The PDK used here is IHP SG13G2 with a modified .lib file: the timing, capacitance and power values were changed, while the .lef, .gds and wire RC files are unchanged. All results below are for the modified .lib, and differ from what the original PDK gives.

===== config.mk =====
export PLATFORM = ihp-sg13g2
export DESIGN_NAME = vga_fb_arbiter
export DESIGN_NICKNAME = d
export VERILOG_FILES = /design/src/rtl/vga_fb_arbiter.sv
export SDC_FILE = /design/constraint.sdc
export NUM_CORES = 1
export LEC_CHECK = 0
export ABC_AREA = 1
export BUFFER_PORTS_ARGS = -buffer_cell sg13g2_buf_2
export CORE_ASPECT_RATIO = 1.4
export CORE_MARGIN = 20
export CORE_UTILIZATION = 50
export DETAILED_ROUTE_END_ITERATION = 10
export HOLD_SLACK_MARGIN = 0.15
export LIB_FILES = /design/modified/sg13g2_stdcell_typ_1p20V_25C.lib
export PLACE_DENSITY = 0.82
export SLEW_MARGIN = 20
export SYNTH_ARGS = -nofsm -noshare
export SYNTH_HDL_FRONTEND = slang
export SYNTH_SLANG_ARGS = --single-unit

===== constraint.sdc =====
create_clock -name clk -period 6.01 [get_ports clk]
set_input_delay 0.9015 -clock clk [delete_from_list [all_inputs] [get_ports clk]]
set_output_delay 0.9015 -clock clk [all_outputs]
set_load 0.01 [all_outputs]

===== src/rtl/vga_fb_arbiter.sv =====
// Shares one single-port framebuffer RAM between VGA scan-out, a CPU port and a
// screen-clear engine. The display owns every 2^SHIFT-th visible pixel; CPU beats clear otherwise.
module vga_fb_arbiter #(
  parameter int FB_W  = 160,
  parameter int FB_H  = 120,
  parameter int SHIFT = 2,
  parameter int AW    = 15,
  parameter int DW    = 8
) (
  input  logic          clk,
  input  logic          rst_n,
  input  logic          active,
  input  logic [9:0]    x,
  input  logic [9:0]    y,
  output logic [DW-1:0] pix_data,
  output logic          pix_valid,
  input  logic          cpu_valid,
  input  logic          cpu_we,
  input  logic [AW-1:0] cpu_addr,
  input  logic [DW-1:0] cpu_wdata,
  output logic          cpu_ready,
  output logic          cpu_rvalid,
  output logic [DW-1:0] cpu_rdata,
  input  logic          clr_start,
  input  logic [DW-1:0] clr_color,
  output logic          clr_busy,
  output logic          clr_done,
  output logic          mem_en,
  output logic          mem_we,
  output logic [AW-1:0] mem_addr,
  output logic [DW-1:0] mem_wdata,
  input  logic [DW-1:0] mem_rdata
);

  localparam logic [AW-1:0] FB_W_A  = AW'(FB_W);
  localparam logic [AW-1:0] FB_LAST = AW'(FB_W * FB_H - 1);

  typedef enum logic {S_IDLE, S_CLEAR} state_t;

  state_t        r_state;
  logic [AW-1:0] r_cnt;
  logic [DW-1:0] r_color;
  logic          r_busy;
  logic          r_done;
  logic          r_disp_rd;
  logic          r_act_d1;
  logic [DW-1:0] r_pix_data;
  logic          r_pix_valid;
  logic          r_rd_pend;
  logic          r_rd_oor;
  logic [DW-1:0] r_rdata;

  logic          w_slot;
  logic          w_cpu_acc;
  logic          w_cpu_inrange;
  logic          w_clr_grant;
  logic [AW-1:0] w_row;
  logic [AW-1:0] w_col;
  logic [AW-1:0] w_disp_addr;
  logic [DW-1:0] w_rd_val;

  assign w_slot        = active && (x[SHIFT-1:0] == '0);
  assign w_row         = AW'(y >> SHIFT);
  assign w_col         = AW'(x >> SHIFT);
  assign w_disp_addr   = w_row * FB_W_A + w_col;
  assign w_cpu_inrange = (cpu_addr <= FB_LAST);

  // Ready is gated by rst_n so nothing is accepted while the block is held in reset.
  assign cpu_ready   = rst_n && !w_slot;
  assign w_cpu_acc   = cpu_valid && cpu_ready;
  assign w_clr_grant = rst_n && (r_state == S_CLEAR) && !w_slot && !w_cpu_acc;

  // NOTE: every output of a combinational block gets a default first so no latch is inferred.
  always_comb begin
    mem_en    = 1'b0;
    mem_we    = 1'b0;
    mem_addr  = r_cnt;
    mem_wdata = r_color;
    if (rst_n) begin
      if (w_slot) begin
        mem_en   = 1'b1;
        mem_addr = w_disp_addr;
      end else if (w_cpu_acc) begin
        mem_en    = w_cpu_inrange;
        mem_we    = w_cpu_inrange && cpu_we;
        mem_addr  = cpu_addr;
        mem_wdata = cpu_wdata;
      end else if (w_clr_grant) begin
        mem_en = 1'b1;
        mem_we = 1'b1;
      end
    end
  end

  // Out-of-range reads never touch the RAM, so their result is forced to zero.
  assign w_rd_val   = r_rd_oor ? '0 : mem_rdata;
  assign cpu_rvalid = r_rd_pend;
  assign cpu_rdata  = r_rd_pend ? w_rd_val : r_rdata;
  assign pix_data   = r_pix_data;
  assign pix_valid  = r_pix_valid;
  assign clr_busy   = r_busy;
  assign clr_done   = r_done;

  // NOTE: sequential state uses non-blocking assignments so every register samples pre-edge values.
  always_ff @(posedge clk or negedge rst_n) begin
    if (!rst_n) begin
      r_disp_rd   <= 1'b0;
      r_act_d1    <= 1'b0;
      r_pix_data  <= '0;
      r_pix_valid <= 1'b0;
      r_rd_pend   <= 1'b0;
      r_rd_oor    <= 1'b0;
      r_rdata     <= '0;
    end else begin
      r_disp_rd   <= w_slot;
      r_act_d1    <= active;
      r_pix_valid <= r_act_d1;
      if (!r_act_d1)
        r_pix_data <= '0;
      else if (r_disp_rd)
        r_pix_data <= mem_rdata;
      r_rd_pend <= w_cpu_acc && !cpu_we;
      r_rd_oor  <= !w_cpu_inrange;
      if (r_rd_pend)
        r_rdata <= w_rd_val;
    end
  end

  always_ff @(posedge clk or negedge rst_n) begin
    if (!rst_n) begin
      r_state <= S_IDLE;
      r_cnt   <= '0;
      r_color <= '0;
      r_busy  <= 1'b0;
      r_done  <= 1'b0;
    end else begin
      r_done <= 1'b0;
      case (r_state)
        S_IDLE: begin
          if (clr_start) begin
            r_state <= S_CLEAR;
            r_cnt   <= '0;
            r_color <= clr_color;
            r_busy  <= 1'b1;
          end
        end
        S_CLEAR: begin
          if (w_clr_grant) begin
            if (r_cnt == FB_LAST) begin
              r_state <= S_IDLE;
              r_cnt   <= '0;
              r_busy  <= 1'b0;
              r_done  <= 1'b1;
            end else begin
              r_cnt <= r_cnt + 1'b1;
            end
          end
        end
        default: r_state <= S_IDLE;
      endcase
    end
  end

endmodule


===== ihp-sg13g2_excerpts/config.mk =====
# Some lines of ihp-sg13g2/config.mk
# A value set with ?= is a default, which the design's own settings replace.
export DONT_USE_CELLS += \
sg13g2_lgcp_1 \
sg13g2_sighold \
sg13g2_slgcp_1 \
sg13g2_dfrbp_2
export IO_PLACER_V ?= Metal2
export IO_PLACER_H ?= Metal3
export MIN_ROUTING_LAYER    ?= Metal2
export MAX_ROUTING_LAYER    ?= Metal5

===== ihp-sg13g2_excerpts/tech.lef =====
# Some lines of ihp-sg13g2/lef/sg13g2_tech.lef
LAYER Metal1
  TYPE ROUTING ;
  DIRECTION HORIZONTAL ;
  PITCH 0.42 ;
  WIDTH 0.16 ;
END Metal1
LAYER Metal2
  TYPE ROUTING ;
  DIRECTION VERTICAL ;
  PITCH 0.48 ;
  WIDTH 0.20 ;
END Metal2
LAYER Metal3
  TYPE ROUTING ;
  DIRECTION HORIZONTAL ;
  PITCH 0.42 ;
  WIDTH 0.20 ;
END Metal3
LAYER Metal4
  TYPE ROUTING ;
  DIRECTION VERTICAL ;
  PITCH 0.48 ;
  WIDTH 0.20 ;
END Metal4
LAYER Metal5
  TYPE ROUTING ;
  DIRECTION HORIZONTAL ;
  PITCH 0.42 ;
  WIDTH 0.20 ;
END Metal5
# Some lines of ihp-sg13g2/lef/sg13g2_stdcell.lef
SITE CoreSite
  CLASS CORE ;
  SIZE 0.48 BY 3.78 ;
END CoreSite

===== ihp-sg13g2_excerpts/setRC.tcl =====
# Some lines of ihp-sg13g2/setRC.tcl
# Resistance in kohm and capacitance in pF, per um of wire. Final timing uses extracted values instead.
set_layer_rc -layer Metal2 -resistance 2.53519E-03 -capacitance 1.69121E-04
set_layer_rc -layer Metal3 -resistance 1.54329E-03 -capacitance 1.82832E-04
set_layer_rc -layer Metal4 -resistance 6.31424E-04 -capacitance 1.66454E-04
set_layer_rc -layer Metal5 -resistance 6.84051E-04 -capacitance 8.57431E-05
set_wire_rc -signal -resistance 2.07259E-03 -capacitance 1.73072E-04
set_wire_rc -clock -resistance 2.48603E-03 -capacitance 1.44812E-04

===== ihp-sg13g2_excerpts/modified/cells.lib =====
/* modified .lib (not the original values) */
/* Excerpt of the modified library that the flow read. Cells: for some kinds of gate, the type with
   the most total area after synthesis (run 1). It also covers part of the worst setup path after
   layout (run 1). Some of that path's arcs have their delay table, with only the index points near
   the path's slews and loads. The other tables are samples, cut to their first index points.
   Everything else is left out. */
/* /design/modified/sg13g2_stdcell_typ_1p20V_25C.lib (modified) */
library (sg13g2_stdcell_typ_1p20V_25C) {
  delay_model : table_lookup;
  capacitive_load_unit (1,pf);
  leakage_power_unit : "1pW";
  time_unit : "1ns";
  voltage_unit : "1V";
  nom_voltage : 1.2;
  power_lut_template (POWER_7x7ds1) {
    variable_1 : input_transition_time;
    variable_2 : total_output_net_capacitance;
  }
  lu_table_template (TIMING_DELAY_7x7ds1) {
    variable_1 : input_net_transition;
    variable_2 : total_output_net_capacitance;
  }
  power_lut_template (passive_POWER_7x1ds1) {
    variable_1 : input_transition_time;
  }
  cell (sg13g2_a21oi_1) {
    area : 9.072;
    cell_leakage_power : 77.8444;
    pin (Y) {
      direction : "output";
      function : "!((A1*A2)+B1)";
      timing () {
        related_pin : "A2";
        timing_sense : negative_unate;
        timing_type : combinational;
        cell_rise (TIMING_DELAY_7x7ds1) {
          index_1 ("0.0966, 0.174, 0.3294");
          index_2 ("0.001, 0.0234");
          values ( \
            "0.0872807, 0.230619", \
            "0.105143, 0.25985", \
            "0.128478, 0.311385" \
          );
        }
      }
    }
    pin (A1) {
      direction : "input";
      capacitance : 0.00328517;
      rise_capacitance : 0.00325465;
      fall_capacitance : 0.00331569;
    }
    pin (A2) {
      direction : "input";
      capacitance : 0.00332394;
      rise_capacitance : 0.00337444;
      fall_capacitance : 0.00327344;
    }
    pin (B1) {
      direction : "input";
      capacitance : 0.00313734;
      rise_capacitance : 0.00321419;
      fall_capacitance : 0.00306049;
    }
  }
  cell (sg13g2_and2_1) {
    area : 9.072;
    cell_leakage_power : 100.455;
    pin (X) {
      direction : "output";
      function : "(A*B)";
      timing () {
        related_pin : "A";
        timing_sense : positive_unate;
        timing_type : combinational;
        cell_rise (TIMING_DELAY_7x7ds1) {
          index_1 ("0.174, 0.3294");
          index_2 ("0.001, 0.0234");
          values ( \
            "0.111238, 0.176881", \
            "0.139003, 0.207359" \
          );
        }
      }
    }
    pin (A) {
      direction : "input";
      capacitance : 0.00381384;
      rise_capacitance : 0.00381655;
      fall_capacitance : 0.00381111;
    }
    pin (B) {
      direction : "input";
      capacitance : 0.00380418;
      rise_capacitance : 0.00388425;
      fall_capacitance : 0.00372411;
    }
  }
  cell (sg13g2_buf_1) {
    area : 7.2576;
    cell_leakage_power : 45.23;
    pin (X) {
      direction : "output";
      function : "A";
    }
    pin (A) {
      direction : "input";
      capacitance : 0.00285187;
      rise_capacitance : 0.00288884;
      fall_capacitance : 0.0028149;
    }
  }
  cell (sg13g2_buf_2) {
    area : 9.072;
    pin (X) {
      direction : "output";
      function : "A";
      timing () {
        related_pin : "A";
        timing_sense : positive_unate;
        timing_type : combinational;
        cell_rise (TIMING_DELAY_7x7ds1) {
          index_1 ("0.0186, 0.0966");
          index_2 ("0.001, 0.0468");
          values ( \
            "0.0751315, 0.169111", \
            "0.125301, 0.220729" \
          );
        }
      }
    }
    pin (A) {
      direction : "input";
      capacitance : 0.00330027;
      rise_capacitance : 0.00335538;
      fall_capacitance : 0.00324516;
    }
  }
  cell (sg13g2_dfrbpq_1) {
    area : 48.9888;
    cell_leakage_power : 245.048;
    pin (Q) {
      direction : "output";
      function : "IQ";
      timing () {
        related_pin : "CLK";
        timing_sense : non_unate;
        timing_type : rising_edge;
        cell_rise (TIMING_DELAY_7x7ds1) {
          index_1 ("0.0186, 0.0966");
          index_2 ("0.001, 0.0234, 0.039");
          values ( \
            "0.193827, 0.274729, 0.328441", \
            "0.240415, 0.32203, 0.375886" \
          );
        }
      }
    }
    pin (CLK) {
      direction : "input";
      capacitance : 0.00354519;
      rise_capacitance : 0.00380077;
      fall_capacitance : 0.00324701;
      internal_power () {
        rise_power (passive_POWER_7x1ds1) {
          index_1 ("0.0186, 0.0966, 0.174");
          values ( \
            "0.0202156, 0.0195087, 0.019557" \
          );
        }
      }
    }
    pin (D) {
      direction : "input";
      capacitance : 0.00181711;
      rise_capacitance : 0.0018042;
      fall_capacitance : 0.00183004;
    }
    pin (RESET_B) {
      direction : "input";
      capacitance : 0.00651092;
      rise_capacitance : 0.00652364;
      fall_capacitance : 0.00650033;
    }
    ff (IQ,IQN) {
      clear : "RESET_B'";
      clocked_on : "CLK";
      next_state : "D";
    }
  }
  cell (sg13g2_inv_1) {
    area : 5.4432;
    cell_leakage_power : 42.2121;
    pin (Y) {
      direction : "output";
      function : "!(A)";
      timing () {
        related_pin : "A";
        timing_sense : negative_unate;
        timing_type : combinational;
        cell_rise (TIMING_DELAY_7x7ds1) {
          index_1 ("0.0186, 0.0966");
          index_2 ("0.001, 0.0234");
          values ( \
            "0.0252946, 0.104423", \
            "0.0489951, 0.156676" \
          );
        }
      }
    }
    pin (A) {
      direction : "input";
      capacitance : 0.00346961;
      rise_capacitance : 0.00353223;
      fall_capacitance : 0.00340701;
    }
  }
  cell (sg13g2_mux2_1) {
    area : 18.144;
    cell_leakage_power : 128.096;
    pin (X) {
      direction : "output";
      function : "(!S*A0)+(S*A1)";
      timing () {
        related_pin : "A0";
        timing_sense : positive_unate;
        timing_type : combinational;
        cell_rise (TIMING_DELAY_7x7ds1) {
          index_1 ("0.0186, 0.0966, 0.174");
          index_2 ("0.001, 0.0234, 0.039");
          values ( \
            "0.0645429, 0.122237, 0.158501", \
            "0.0935559, 0.151521, 0.187865", \
            "0.113299, 0.171994, 0.208454" \
          );
        }
      }
    }
    pin (A0) {
      direction : "input";
      capacitance : 0.00283616;
      rise_capacitance : 0.00287947;
      fall_capacitance : 0.00279284;
    }
    pin (A1) {
      direction : "input";
      capacitance : 0.0029423;
      rise_capacitance : 0.00298544;
      fall_capacitance : 0.00289917;
    }
    pin (S) {
      direction : "input";
      capacitance : 0.00515132;
      rise_capacitance : 0.00519852;
      fall_capacitance : 0.00510411;
    }
  }
  cell (sg13g2_nand2_1) {
    area : 7.2576;
    cell_leakage_power : 40.6228;
    pin (Y) {
      direction : "output";
      function : "!(A*B)";
      internal_power () {
        related_pin : "B";
        rise_power (POWER_7x7ds1) {
          index_1 ("0.0186, 0.0966");
          index_2 ("0.001, 0.0234");
          values ( \
            "0.00379794, 0.0040852", \
            "0.00350092, 0.00382015" \
          );
        }
      }
    }
    pin (A) {
      direction : "input";
      capacitance : 0.00444433;
      rise_capacitance : 0.00450857;
      fall_capacitance : 0.0043801;
    }
    pin (B) {
      direction : "input";
      capacitance : 0.0045863;
      rise_capacitance : 0.00476789;
      fall_capacitance : 0.00440471;
    }
  }
  cell (sg13g2_nand3_1) {
    area : 9.072;
    pin (Y) {
      direction : "output";
      function : "!(A*B*C)";
      timing () {
        related_pin : "A";
        timing_sense : negative_unate;
        timing_type : combinational;
        cell_fall (TIMING_DELAY_7x7ds1) {
          index_1 ("0.174, 0.3294, 0.6408");
          index_2 ("0.001, 0.0234");
          values ( \
            "0.0967655, 0.285132", \
            "0.122205, 0.351664", \
            "0.159158, 0.453909" \
          );
        }
      }
    }
    pin (A) {
      direction : "input";
      capacitance : 0.00443485;
      rise_capacitance : 0.00449024;
      fall_capacitance : 0.00437945;
    }
    pin (B) {
      direction : "input";
      capacitance : 0.00463461;
      rise_capacitance : 0.00479696;
      fall_capacitance : 0.00447227;
    }
    pin (C) {
      direction : "input";
      capacitance : 0.00458792;
      rise_capacitance : 0.00477438;
      fall_capacitance : 0.00440146;
    }
  }
  cell (sg13g2_nor2_1) {
    area : 7.2576;
    cell_leakage_power : 36.4863;
    pin (Y) {
      direction : "output";
      function : "!(A+B)";
      timing () {
        related_pin : "B";
        timing_sense : negative_unate;
        timing_type : combinational;
        cell_rise (TIMING_DELAY_7x7ds1) {
          index_1 ("0.174, 0.3294, 0.6408");
          index_2 ("0.001, 0.0234");
          values ( \
            "0.100357, 0.335758", \
            "0.124302, 0.41871", \
            "0.156538, 0.543376" \
          );
        }
      }
    }
    pin (A) {
      direction : "input";
      capacitance : 0.0040137;
      rise_capacitance : 0.00397608;
      fall_capacitance : 0.00405132;
    }
    pin (B) {
      direction : "input";
      capacitance : 0.00385316;
      rise_capacitance : 0.00395046;
      fall_capacitance : 0.00375585;
    }
  }
  cell (sg13g2_o21ai_1) {
    area : 9.072;
    cell_leakage_power : 69.652;
    pin (Y) {
      direction : "output";
      function : "!((A1+A2)*B1)";
      timing () {
        related_pin : "A1";
        timing_sense : negative_unate;
        timing_type : combinational;
        cell_rise (TIMING_DELAY_7x7ds1) {
          index_1 ("0.0186, 0.0966, 0.174");
          index_2 ("0.001, 0.0234");
          values ( \
            "0.0728572, 0.243753", \
            "0.10393, 0.279075", \
            "0.124134, 0.309304" \
          );
        }
      }
      internal_power () {
        related_pin : "B1";
        rise_power (POWER_7x7ds1) {
          index_1 ("0.0186, 0.0966, 0.174");
          index_2 ("0.001, 0.0234, 0.039");
          values ( \
            "0.00215767, 0.00281199, 0.00280227", \
            "0.00196227, 0.00251127, 0.00256092", \
            "0.00215119, 0.00232698, 0.0025007" \
          );
        }
      }
    }
    pin (A1) {
      direction : "input";
      capacitance : 0.00455159;
      rise_capacitance : 0.00467664;
      fall_capacitance : 0.00442654;
    }
    pin (A2) {
      direction : "input";
      capacitance : 0.00450981;
      rise_capacitance : 0.00476218;
      fall_capacitance : 0.00425744;
    }
    pin (B1) {
      direction : "input";
      capacitance : 0.004333;
      rise_capacitance : 0.00445449;
      fall_capacitance : 0.00421151;
    }
  }
  cell (sg13g2_or2_1) {
    area : 9.072;
    cell_leakage_power : 95.3628;
    pin (X) {
      direction : "output";
      function : "(A+B)";
      timing () {
        related_pin : "A";
        timing_sense : positive_unate;
        timing_type : combinational;
        cell_rise (TIMING_DELAY_7x7ds1) {
          index_1 ("0.0186, 0.0966");
          index_2 ("0.001, 0.0234");
          values ( \
            "0.057494, 0.124788", \
            "0.095401, 0.163229" \
          );
        }
      }
    }
    pin (A) {
      direction : "input";
      capacitance : 0.00367844;
      rise_capacitance : 0.00366436;
      fall_capacitance : 0.0036925;
    }
    pin (B) {
      direction : "input";
      capacitance : 0.00342271;
      rise_capacitance : 0.00349995;
      fall_capacitance : 0.00334545;
    }
  }
  cell (sg13g2_xnor2_1) {
    area : 14.5152;
    cell_leakage_power : 91.5405;
    pin (Y) {
      direction : "output";
      function : "!(A^B)";
      timing () {
        related_pin : "A";
        timing_sense : non_unate;
        timing_type : combinational;
        cell_rise (TIMING_DELAY_7x7ds1) {
          index_1 ("0.0186, 0.0966, 0.174");
          index_2 ("0.001, 0.0234, 0.039");
          values ( \
            "0.0467806, 0.160317, 0.237658", \
            "0.0704665, 0.187981, 0.265636", \
            "0.0851806, 0.211876, 0.290201" \
          );
        }
      }
    }
    pin (A) {
      direction : "input";
      capacitance : 0.00573423;
      rise_capacitance : 0.00576808;
      fall_capacitance : 0.00570037;
    }
    pin (B) {
      direction : "input";
      capacitance : 0.00519008;
      rise_capacitance : 0.0052118;
      fall_capacitance : 0.00516835;
    }
  }
}

# results with the modified .lib
# Yosys cells after proc, flatten, opt, wreduce, memory -nomap -nowiden
# Cells that the tools add are included.
dict set report word_totals {
  reg_bits 47
  latch_bits 0
  ramBits 0
  rom_bits 0
  in_bits 65
  out_inout_bits 46
  wordCells 70
  mem_count 0
}
dict set report classes {
  addsub 2
  mul 1
  div_mod_pow 0
  n_lt_le_gt_ge 1
  eq_ne 5
  shifts 0
  muxes 32
  bitwise 1
  n_reduce_logical 16
}
# op count
set op_table {}
lappend op_table {{15-bit 2-to-1 mux} 6}
lappend op_table {{8-bit 2-to-1 mux} 7}
lappend op_table {{15-bit case mux with 2 select lines} 1}
lappend op_table {{1-bit 2-to-1 mux} 16}
lappend op_table {{15-bit by 1-bit adder with 15-bit output, second input constant} 1}
lappend op_table {{15-bit by 8-bit adder with 15-bit output} 1}
lappend op_table {{15-bit equality test, second input constant} 1}
lappend op_table {{15-bit <= comparator, second input constant} 1}
lappend op_table {{8-bit by 3-bit multiplier with 10-bit output, second input constant} 1}
lappend op_table {{1-bit logical AND} 8}
lappend op_table {{1-bit zero test} 4}
lappend op_table {{2-bit by 1-bit != test with 1-bit output, second input constant} 2}
lappend op_table {{2-bit != test, second input constant} 2}
lappend op_table {{1-bit case mux with 2 select lines} 2}
lappend op_table {{2-bit AND reduction} 2}
lappend op_table {{3-bit AND reduction} 1}
lappend op_table {{2-bit zero test} 1}
lappend op_table {{1-bit NOT} 1}

# Logic depth before layout (Yosys ltp)
# Gate-level depths: netlist (run 1).
dict set report depth {
  depth_word 11
  depth_mapped 12
  depth_no_buf 12
}

# Worst setup path after synthesis (run 1)
# Ideal clock, no wire load.
dict set report synth_path {
  kind {input -> output}
  start {input x[7]}
  end {output mem_addr[14]}
  t_arrival_ns 2.422
  required_time_ns 5.108
  slack_ns 2.687
  path_stages 12
  path_buffers 0
  path_cell_list {nand2_1 nor2_1 a21oi_1 nand2b_1 a21oi_1 nand3_1 nor2_1 and2_1 nand2_1 a21oi_1 nand2_1 a21oi_1}
}
dict set report synth_via {
  elab_chain_cells 3
}
# item line
set synth_lines {}
lappend synth_lines {{start: declaration} 13} ;# input logic [9:0] x,
lappend synth_lines {{15-bit by 8-bit adder with 15-bit output} 65} ;# assign w_disp_addr = w_row * FB_W_A + w_col;
lappend synth_lines {{15-bit 2-to-1 mux} 80} ;# if (w_slot) begin
lappend synth_lines {{15-bit 2-to-1 mux} 79} ;# if (rst_n) begin
lappend synth_lines {{end: declaration} 30} ;# output logic [AW-1:0] mem_addr,
# No other way between the ends.

# Worst setup path in the final report (run 1)
dict set report layout_path {
  start {input y[2]}
  end {output mem_addr[14]}
}
dict set report layout_via {
  elab_chain_cells 4
}
# item line
set layout_lines {}
lappend layout_lines {{start: declaration} 14} ;# input logic [9:0] y,
lappend layout_lines {{8-bit by 3-bit multiplier with 10-bit output} 65}
lappend layout_lines {{15-bit by 8-bit adder with 15-bit output} 65}
lappend layout_lines {{15-bit 2-to-1 mux} 80}
lappend layout_lines {{15-bit 2-to-1 mux} 79}
# No other way between the ends.

# The excerpt's cells in the synthesized netlist (run 1)
# lib_cell count area_um2
set synth_cells_by_type {}
lappend synth_cells_by_type {dfrbpq_1 47 2302.5}
lappend synth_cells_by_type {nand2_1 47 341.1}
lappend synth_cells_by_type {o21ai_1 34 308.4}
lappend synth_cells_by_type {mux2_1 16 290.3}
lappend synth_cells_by_type {inv_1 49 266.7}
lappend synth_cells_by_type {a21oi_1 27 244.9}
lappend synth_cells_by_type {nor2_1 26 188.7}
lappend synth_cells_by_type {xnor2_1 12 174.2}
lappend synth_cells_by_type {nand3_1 12 108.9}
lappend synth_cells_by_type {and2_1 5 45.4}
lappend synth_cells_by_type {buf_1 5 36.3}
lappend synth_cells_by_type {or2_1 2 18.1}
lappend synth_cells_by_type {buf_2 1 9.1}
lappend synth_cells_by_type {{other types (15)} 60 718.2}
lappend synth_cells_by_type {{all cells} 343 5052.8}

# Worst setup path after layout (run 1), arc by arc
# Loads are pin plus wire capacitance. Wire resistance can move a delay away from a plain table lookup.
dict set report layout_launch {
  kind {input -> output}
  port_arrival_ns 0.9015
}
# lib_cell arc edges input_wire_delay_ns in_slew_ns fanout load_pF arc_delay_ns
set layout_path_arcs {}
lappend layout_path_arcs {buf_2 A->X rise->rise 0.0001 0.0001 4 0.0229 0.1079}
lappend layout_path_arcs {nand2_1 A->Y rise->fall 0.0001 0.0746 3 0.0149 0.1278}
lappend layout_path_arcs {nor2_1 A->Y fall->rise 0.0001 0.1142 2 0.0088 0.1671}
lappend layout_path_arcs {a21oi_1 B1->Y rise->fall 0.0001 0.1349 2 0.0112 0.0944}
lappend layout_path_arcs {nand2b_1 A_N->Y fall->fall 0.0001 0.0929 2 0.0090 0.1444}
lappend layout_path_arcs {a21oi_1 A1->Y fall->rise 0.0001 0.0804 5 0.0236 0.2159}
lappend layout_path_arcs {nand3_1 A->Y rise->fall 0.0003 0.2259 3 0.0172 0.2514}
lappend layout_path_arcs {nor2_1 B->Y fall->rise 0.0002 0.2160 2 0.0106 0.2146}
lappend layout_path_arcs {and2_1 A->X rise->rise 0.0001 0.1903 2 0.0094 0.1387}
lappend layout_path_arcs {nand2_1 A->Y rise->fall 0.0001 0.0501 3 0.0141 0.1114}
lappend layout_path_arcs {a21oi_1 A2->Y fall->rise 0.0002 0.1086 1 0.0055 0.1189}
lappend layout_path_arcs {nand2_1 A->Y rise->fall 0.0001 0.0902 1 0.0040 0.0748}
lappend layout_path_arcs {a21oi_1 A1->Y fall->rise 0.0000 0.0532 1 0.0048 0.0853}
lappend layout_path_arcs {buf_2 A->X rise->rise 0.0000 0.0752 1 0.0156 0.1417}
dict set report layout_path_end {
  t_arrival_ns 2.8974
  required_time_ns 5.1085
  slack_ns 2.2111
}

# results with the modified .lib
==> out/results.txt, run 1 <==
Row cnt = 30
Clk Latency, worst-skew pair = 0.34 ns
Share of cells above drive strength 1 = 27.4%
All-Layer GR Usage = 7.87%
Synth cell types = 28
Clk buf depth = 2
First-pass GRT wire length = 17500 um
Yosys warns = 1
Crit path buf inv count = 2
Die X = 125 um
TritonCTS buffer count = 9
# hold bufs at CTS = 0
Io pins = 111
DR vias = 2652
Max Freq = 263 MHz
# Max-Cap Violations = 0
Slew @ Worst Pin = 0.638 ns
DR WL/cell = 24.4 um
CP Max Fanout = 5
Worst ir drop on vdd = 0.00123 V
Hold WC Path Type = flop to flop
DP HPWL = 9520 um
Worst Path Arrival = 2.90 ns
Worst hold start = r_act_d1
Overflow after GRT = 0
# Taps = 0
Die ar. = 19900 um2
Final Hold Viols = 0
RePlAce Congestion = 0.556
Final Skew = 0.00835 ns
WS Path Type = primary input to primary output
CTS H-Tree Depth = 3
Final min period = 3.80 ns
Total Wirelength = 11400 um
WL Metal4 = 183 um
Startpoint Class = primary input
Worst slew margin = 74.5%
Core area = 9580 um2
RSZ-0062 raised after global routing = no
Most frequent CP cell = a21oi_1
Leak = 121 nW
ANT nets after route = 0
Clock transition at the registers of the reported paths = 0.07 ns
Metal2 wire length = 6160 um
Max-fanout violation count = 0
Avg Inst Size Synth = 14.7 um2
Flops & latches, synth = 47
PD cells = 194 nW/um2
Smallest hold slack = 0.297 ns
WL Metal3 = 5060 um
Inserted Diodes = 0
Post-synthesis sequential area ratio = 45.6%
Number of endpoints failing setup at the final stage = 0
Vias per cell = 5.67
Starting Density = 52.7%
Initial antenna violation count = 0
Status = finished, final reports clean
Nets = 534
Post-Syn Nets = 408
Worst r2r src = r_state
Crit path cell chain = buf_2 -> nand2_1 -> nor2_1 -> a21oi_1 -> nand2b_1 -> a21oi_1 -> nand3_1 -> nor2_1 -> and2_1 -> nand2_1 -> a21oi_1 -> nand2_1 -> a21oi_1 -> buf_2
CTS tree = built
Worst path top cell family by delay = simple AND/OR/NAND/NOR gates
Critical path data required time = 5.11 ns
Largest net degree at the start of global routing = 9
Post-route DRC = 0
Drt first-iter violations = 135
Die Height = 159 um
Area grow syn2layout = 22.9%
Buffers on Ports = 108
DR pass1 iterations = 4
Post-Syn Instances = 343
Max incr delay on CP = 0.25 ns
Number of global-route vias before repair = 2698
Fin. max-slew vios = 0
Post-CTS sizing = 0
Clk sinks = 47
Setup TNS = 0 ns
Slowest stage cell, crit path = nand3_1
Setup bufs post-CTS = 0
Crit. Startpoint = y[2]
Period utilisation layout = 63.2%
Post-Syn Area = 5050 um2
Crit. End Element = primary output
CTS Root Cell = buf_4
-- cell type report --
class                   instances  area (um2)
fillers                       519        3370
multi-input cells             239        2420
flip-flops and latches         47        2300
repair buffers                122        1080
inverters                      50         274
clock buffers                   9         131
clock inverters                 1        5.44
-- cell usage in the layout (no fill, tap or decap), types with 14 or more instances in the layout --
cell | Yosys | layout
dfrbpq_1 | 47 | 47
mux2_1 | 16 | 16
inv_1 | 49 | 50
o21ai_1 | 34 | 34
nand2_1 | 47 | 47
buf_1 | 5 | 14
a21oi_1 | 27 | 27
nor2_1 | 26 | 26
buf_2 | 1 | 108
-- state kept, by name (all words and copies together), names as in the netlist --
register    count
r_rdata         8
pix_valid       1
r_disp_rd       1
r_rd_oor        1
r_cnt          15
clr_busy        1
pix_data        8
r_color         8
clr_done        1
r_act_d1        1
r_state         1
cpu_rvalid      1
-- worst paths after layout --
path	cells after the start	slack, ns	end
max	14	2.21	mem_addr[14]
min	0	0.30	pix_valid
max reg2reg	8	3.70	r_cnt[14]
min reg2reg	0	0.30	pix_valid
max in group asynchronous	3	4.26	r_cnt[9]
min in group asynchronous	1	0.88	pix_data[2]
-- metal layers --
layer	share of wire [%]	GRT usage (%)	vias up
Metal1	-	-	1431
Metal3	44	12.1	55
Metal4	1.6	0	0
Metal2	54	20.3	1166
Metal5	0	0	-
-- power by group --
part           internal [W]  switching [W]  total (W)
combinational     0.0000917       0.000102   0.000194
clock             0.0000593      0.0000757   0.000135
sequential         0.000858      0.0000206   0.000879
total               0.00101       0.000198    0.00121
-- cells in the mapped netlist --
cell type | count | area [um2]
nor3_2 | 2 | 32.7
nand3_1 | 12 | 109
o21ai_1 | 34 | 308
xor2_1 | 8 | 116
nor2_2 | 5 | 54.4
inv_1 | 49 | 267
nor2b_1 | 6 | 54.4
nand3b_1 | 3 | 38.1
a22oi_1 | 8 | 86.8
xnor2_1 | 12 | 174
or2_1 | 2 | 18.1
and2_1 | 5 | 45.4
buf_4 | 1 | 14.5
buf_1 | 5 | 36.3
nor3_1 | 1 | 9.07
a21o_1 | 4 | 50.8
nand2_1 | 47 | 341
nand4_1 | 4 | 43.5
nor4_1 | 1 | 10.9
buf_2 | 1 | 9.07
nand2_2 | 3 | 32.7
dfrbpq_1 | 47 | 2300
mux2_1 | 16 | 290
nor2_1 | 26 | 189
inv_2 | 1 | 7.26
nand2b_1 | 4 | 36.3
a21oi_1 | 27 | 245
a221oi_1 | 9 | 131
-- through the flow --
step	worst slack (ns)	instances	utilization (%)	total power (W)	cell area, um2
finish	2.21	468	64.8	0.00121	6210
global route	1.96	468	64.8	0.00124	6210
CTS	2.21	468	64.8	0.00121	6210
detailed placement	2.22	458	63.4	0.00109	6070
global placement	2.28	458	63.4	0.00108	6070
floorplan	2.69	343	-	0.00101	5050
-- worst reg2reg max path, stage by stage, from the launching register on --
cell and delay (ns):
dfrbpq_1 0.36, nand3_1 0.32, inv_2 0.23, nor2_2 0.20, inv_1 0.22, buf_1 0.32
nand2_1 0.23, inv_1 0.19, nor3_2 0.11
-- cells by family (layout without fill, tap and decap cells) --
group | Yosys count | in the layout | share of synthesized area (%)
AND/OR/NAND/NOR | 121 | 121 | 20.1
AO/OA/AOI/OAI | 82 | 82 | 16.3
buffers and inverters | 57 | 182 | 6.61
flip-flops | 47 | 47 | 45.6
XOR/XNOR | 20 | 20 | 5.75
multiplexers | 16 | 16 | 5.75
(Power assumes the default switching activity.)
==> inputs of run 2 (changes only) <==
- clock period: 6.01 -> 3.75 ns (I/O delays scaled with it)
# results with the modified .lib
==> run 2 against run 1 <==
  * Clock skew decreased by 0.0021 ns
  * First-iteration DRC count decreased by 16%
  * Clock power increased by 59%
  * Non-clock buffer count increased by 2
  * Sequential power increased by 60%
  * Critical path type unchanged
  * Critical endpoint unchanged
  * Largest power group unchanged
  * Highest routed layer unchanged
==> out/results.txt, run 2 (same netlist as run 1, synthesis figures left out) <==
Die X = 125 um (unchanged)
Cells after DPL = 460 (+0.44%)
Reg area = 2300 um2 (unchanged)
Final Hold Viols = 0 (unchanged)
Max incr delay on CP = 0.25 ns (about the same)
Final min period = 3.09 ns
Crit path cell chain = buf_2 -> nand2_1 -> nor2_1 -> a21oi_1 -> nand2b_1 -> a21oi_1 -> nand3_1 -> nor2_1 -> and2_1 -> nand2_1 -> a21oi_1 -> nand2_1 -> a21oi_1 -> buf_2
# Taps = 0 (unchanged)
Worst Path Arrival = 2.53 ns (-0.37 ns)
Number of endpoints failing setup at the final stage = 0 (unchanged)
Slew @ Worst Pin = 0.632 ns (-0.00636 ns)
WL Metal4 = 210 um (+15%)
Critical path data required time = 3.19 ns (-1.92 ns)
Clk buf depth = 2 (unchanged)
Nets = 536 (+0.37%)
CTS H-Tree Depth = 3 (unchanged)
Core area = 9580 um2 (unchanged)
Clock transition at the registers of the reported paths = 0.07 ns (about the same)
Status = finished, final reports clean
Metal2 wire length = 5990 um (-2.6%)
WL Metal3 = 5060 um (about the same)
Initial antenna violation count = 0 (unchanged)
Final Skew = 0.00623 ns (-0.00212 ns)
RSZ-0062 raised after global routing = no
CP Max Fanout = 5 (unchanged)
Die ar. = 19900 um2 (unchanged)
Leak = 122 nW (+0.58%)
CTS Root Cell = buf_4
Io pins = 111 (unchanged)
Slowest stage cell, crit path = nand3_1
WS Path Type = primary input to primary output
Row cnt = 30 (unchanged)
Max Freq = 324 MHz
Smallest hold slack = 0.304 ns (+0.00668 ns)
DP HPWL = 9520 um (about the same)
Finished Layout Cells = 470 (+0.43%)
ANT nets after route = 0 (unchanged)
Post-route DRC = 0 (unchanged)
# hold bufs at CTS = 0 (unchanged)
DR vias = 2662 (+0.38%)
DR pass1 iterations = 4 (unchanged)
Top reg by flops = r_cnt
Most frequent CP cell = a21oi_1
Buffers on Ports = 108 (unchanged)
RePlAce Congestion = 0.556 (about the same)
Period utilisation layout = 82.4%
Post-CTS sizing = 0 (unchanged)
Area grow syn2layout = 23.2%
Max-fanout violation count = 0 (unchanged)
Crit. End Element = primary output
Area occupied by multi-input gates = 2420 um2 (unchanged)
Drt first-iter violations = 113 (-16%)
Die Height = 159 um (unchanged)
All-Layer GR Usage = 7.86% (-0.010 points)
Starting Density = 52.7% (unchanged)
DP Area = 6090 um2 (+0.24%)
DR WL/cell = 24.0 um (-1.6%)
Inserted Diodes = 0 (unchanged)
Overflow after GRT = 0 (unchanged)
Vias per cell = 5.66 (about the same)
TritonCTS buffer count = 9 (unchanged)
Startpoint Class = primary input
Clk Latency, worst-skew pair = 0.34 ns (about the same)
Worst ir drop on vdd = 0.00346 V (+180%)
Worst slew margin = 74.8% (+0.25 points)
Setup TNS = 0 ns (unchanged)
Total Wirelength = 11300 um (-1.2%)
# Max-Cap Violations = 0 (unchanged)
Clk sinks = 47 (unchanged)
Largest net degree at the start of global routing = 9 (unchanged)
Share of cells above drive strength 1 = 27.2% (-0.12 points)
First-pass GRT wire length = 17600 um (+0.25%)
PD cells = 310 nW/um2 (+60%)
Hold WC Path Type = flop to flop
CTS tree = built
Max reg flops = 15 (unchanged)
Fin. max-slew vios = 0 (unchanged)
Most common cell after layout, fill and taps aside = buf_2
Number of global-route vias before repair = 2743 (+1.7%)
# fillers = 510 (-1.7%)
Setup bufs post-CTS = 0 (unchanged)
Design Area, Final = 6230 um2 (+0.23%)
Most frequent cells in the layout = 108 x buf_2, 50 x inv_1, 47 x nand2_1, 47 x dfrbpq_1, 34 x o21ai_1
[run 2: metal layers]
metal | vias up | share of wire [%] | GRT usage (%)
Metal1 | 1438 | - | -
Metal4 | 0 | 1.9 | 0
Metal5 | - | 0 | 0
Metal2 | 1168 | 53 | 20.1
Metal3 | 56 | 45 | 12.2
[run 2: area by class of cell]
class	instances	share of cell area [%]
clock buffers	9	2.10
clock inverters	1	0.0874
inverters	50	4.40
multi-input cells	239	38.8
flip-flops and latches	47	37.0
repair buffers	124	17.6
[run 2: final timing paths]
| path | start | to | slack (ns) | depth (start not counted) |
|---|---|---|---|---|
| hold reg to reg | r_act_d1 | pix_valid | 0.30 | 0 |
| setup reg to reg | r_cnt[2] | r_cnt[14] | 1.43 | 11 |
| min in group asynchronous | rst_n | r_act_d1 | 0.53 | 1 |
| hold / removal | r_act_d1 | pix_valid | 0.30 | 0 |
| setup / recovery | y[2] | mem_addr[14] | 0.66 | 14 |
| max in group asynchronous | rst_n | r_cnt[13] | 2.34 | 3 |
[run 2: through the flow]
stage / total power, W / util (%) / worst slack, ns
after CTS: 0.00194 / 65.0 / 0.641
after global routing: 0.00199 / 65.0 / 0.358
final: 0.00193 / 65.0 / 0.660
after detailed placement: 0.00174 / 63.6 / 0.649
after global placement: 0.00173 / 63.6 / 0.700
after floorplan: 0.00162 / - / 1.10
[run 2: where the power goes]
part / switching (W) / internal (W) / total [W]
clock network: 0.000119 / 0.0000950 / 0.000214
registers: 0.0000315 / 0.00138 / 0.00141
logic: 0.000163 / 0.000147 / 0.000310
total: 0.000313 / 0.00162 / 0.00193
[run 2: worst max-delay path, delay by kind of cell]
| kind | cells | cell delay, ns |
|---|---|---|
| buffers and inverters | 2 | 0.24 |
| AOI/OAI and AO/OA | 4 | 0.51 |
| and+or+nand+nor | 8 | 1.22 |
==> inputs of run 3 (changes only) <==
- CORE_UTILIZATION: 50 -> 46
- PLACE_DENSITY: 0.82 -> 0.79
- clock period: 3.75 -> 2.6 ns (I/O delays scaled with it)
# results with the modified .lib
==> run 3 against run 2 <==
  * Combinational power up 48%
  * Setup slack worse by 0.48 ns
  * Register-to-register slack worse by 1.1 ns
  * Cell count up 1.7%
  * Global-route usage down 0.41 points
  * Non-clock buffer count up 8
  * Highest routed layer unchanged
==> out/results.txt, run 3 (same netlist as run 1, synthesis figures left out) <==
Register-to-Register Path Depth = 11 (unchanged)
Final min period = 2.42 ns
DR vias = 2659 (-0.11%)
Starting Density = 47.3% (-5.4 points)
Number of endpoints failing setup at the final stage = 0 (unchanged)
Hold depth = 2 (+2)
Io pins = 111 (unchanged)
Top reg by flops = r_cnt
Leak = 151 nW (+24%)
Final Core Density = 59.3% (-5.7 points)
Combinational Power Share = 16.4% (+0.3 points)
Buffers on Ports = 108 (unchanged)
PD cells = 442 nW/um2 (+43%)
Tot Pwr = 0.00280 W (+45%)
Clk sinks = 47 (unchanged)
WL Metal3 = 4790 um (-5.2%)
Final Skew = 0.00865 ns (+0.00241 ns)
Worst slew margin = 76.1% (+1.3 points)
Startpoint Class = primary input
Clock transition at the registers of the reported paths = 0.07 ns (about the same)
Largest net degree at the start of global routing = 9 (unchanged)
Clock power share = 11.2% (about the same)
Most frequent cells in the layout = 109 x buf_2, 50 x inv_1, 47 x dfrbpq_1
Worst ir drop on vdd = 0.00212 V (-39%)
Die ar. = 21100 um2 (+6.2%)
Nets = 544 (+1.5%)
Slew @ Worst Pin = 0.599 ns (-0.0329 ns)
Max Freq = 413 MHz
Most common cell after layout, fill and taps aside = buf_2
Worst Path Arrival = 2.03 ns (-0.50 ns)
All-Layer GR Usage = 7.45% (-0.41 points)
TritonCTS buffer count = 9 (unchanged)
Final Hold Viols = 0 (unchanged)
DR WL/cell = 23.9 um (-0.23%)
Pint = 0.00234 W (+45%)
Number of global-route vias before repair = 2705 (-1.4%)
CP Max Fanout = 4 (-1)
Max reg flops = 15 (unchanged)
Fin. max-slew vios = 0 (unchanged)
Setup TNS = 0 ns (unchanged)
RePlAce Congestion = 0.519 (-6.6%)
Metal2 wire length = 6440 um (+7.4%)
CTS Root Cell = buf_4
Period utilisation layout = 93.1%
Drt first-iter violations = 101 (-11%)
Area grow syn2layout = 25.4%
# Max-Cap Violations = 0 (unchanged)
RSZ-0062 raised after global routing = no
Status = finished, final reports clean
Max-fanout violation count = 0 (unchanged)
CTS H-Tree Depth = 3 (unchanged)
Clk buf depth = 2 (unchanged)
Share of cells above drive strength 1 = 28.9% (+1.6 points)
WS Path Type = primary input to primary output
Total Wirelength = 11400 um (+1.5%)
P_sw = 0.000464 W (+48%)
WL Metal4 = 195 um (-7.1%)
Row cnt = 32 (+6.7%)
DP HPWL = 9680 um (+1.7%)
Crit. End Element = primary output
Setup bufs post-CTS = 0 (unchanged)
Initial antenna violation count = 0 (unchanged)
Inserted Diodes = 0 (unchanged)
Sw Share = 16.5% (+0.32 points)
First-pass GRT wire length = 17500 um (-0.29%)
DR pass1 iterations = 4 (unchanged)
CTS tree = built
# Taps = 0 (unchanged)
Die X = 129 um (+2.9%)
Overflow after GRT = 0 (unchanged)
Reg power frac = 72.4% (-0.5 points)
Post-route DRC = 0 (unchanged)
Critical path data required time = 2.21 ns (-0.98 ns)
Die Height = 164 um (+3.2%)
Core area = 10700 um2 (+12%)
Clk Latency, worst-skew pair = 0.35 ns (about the same)
Hold WC Path Type = primary input to flop
Vias per cell = 5.56 (-1.8%)
ANT nets after route = 0 (unchanged)
==> run 3: changes by cell type in the layout (fill, tap and decap cells not counted), sizes merged <==
cell and delta:
buf +7, dlygate4sd3 +1
==> run 3: layout make-up <==
| class | instances | area, um2 |
|---|---|---|
| clock buffers | 9 | 131 |
| clock inverters | 1 | 5.44 |
| fillers | 614 | 4350 |
| inverters | 50 | 274 |
| multi-input cells | 239 | 2460 |
| flip-flops and latches | 47 | 2300 |
| repair buffers | 132 | 1160 |
==> run 3: final timing paths <==
kind                       startpoint            to  slack (ns)
max                              y[3]  mem_addr[14]        0.18
min                            cpu_we    cpu_rvalid        0.23
max reg2reg                  r_cnt[2]     r_cnt[14]        0.30
min reg2reg                  r_act_d1     pix_valid        0.30
max in group asynchronous       rst_n   pix_data[1]        0.88
min in group asynchronous       rst_n      r_cnt[3]        0.58
==> run 3: worst max-delay path, stage by stage <==
cell,delay [ns]
buf_2,0.11
xnor2_1,0.11
nor2_1,0.13
a21oi_1,0.09
nand2b_2,0.17
a21oi_2,0.09
nand3_1,0.16
nor2_2,0.16
and2_1,0.13
nand2_2,0.08
a21oi_1,0.10
nand2_1,0.08
a21oi_1,0.09
buf_2,0.14
==> run 3: through the flow <==
stage	instances	hold WS, ns	instance area, um2	setup slack (ns)
6_report	478	0.235	6340	0.179
4_1_cts	477	0.153	6280	0.0590
2_1_floorplan	343	0.263	5050	0.300
3_5_place_dp	467	0.277	6140	0.0606
5_1_grt	478	0.210	6340	0.0193
3_3_place_gp	467	0.267	6140	0.111
==> run 3: power groups by stage <==
stage / logic (W) / clock network [W] / registers, W
CTS: 0.000455 / 0.000320 / 0.00203
global placement: 0.000444 / 0 / 0.00206
floorplan: 0.000280 / 0 / 0.00205
detailed placement: 0.000454 / 0 / 0.00206
global route: 0.000503 / 0.000345 / 0.00203
finish: 0.000458 / 0.000315 / 0.00203
==> run 3: timing repair <==
item,in CTS,in global routing
hold buffers,0,1
gates resized for setup,0,9
endpoints found under the hold margin,0,1
setup endpoints to repair,0,2
==> run 3: routing by layer <==
layer | part of all wire, % | vias to the layer above | global-route usage (%)
Metal4 | 1.7 | 0 | 0
Metal3 | 42 | 36 | 10.8
Metal2 | 56 | 1166 | 20.1
Metal1 | - | 1457 | -
Metal5 | 0 | - | 0
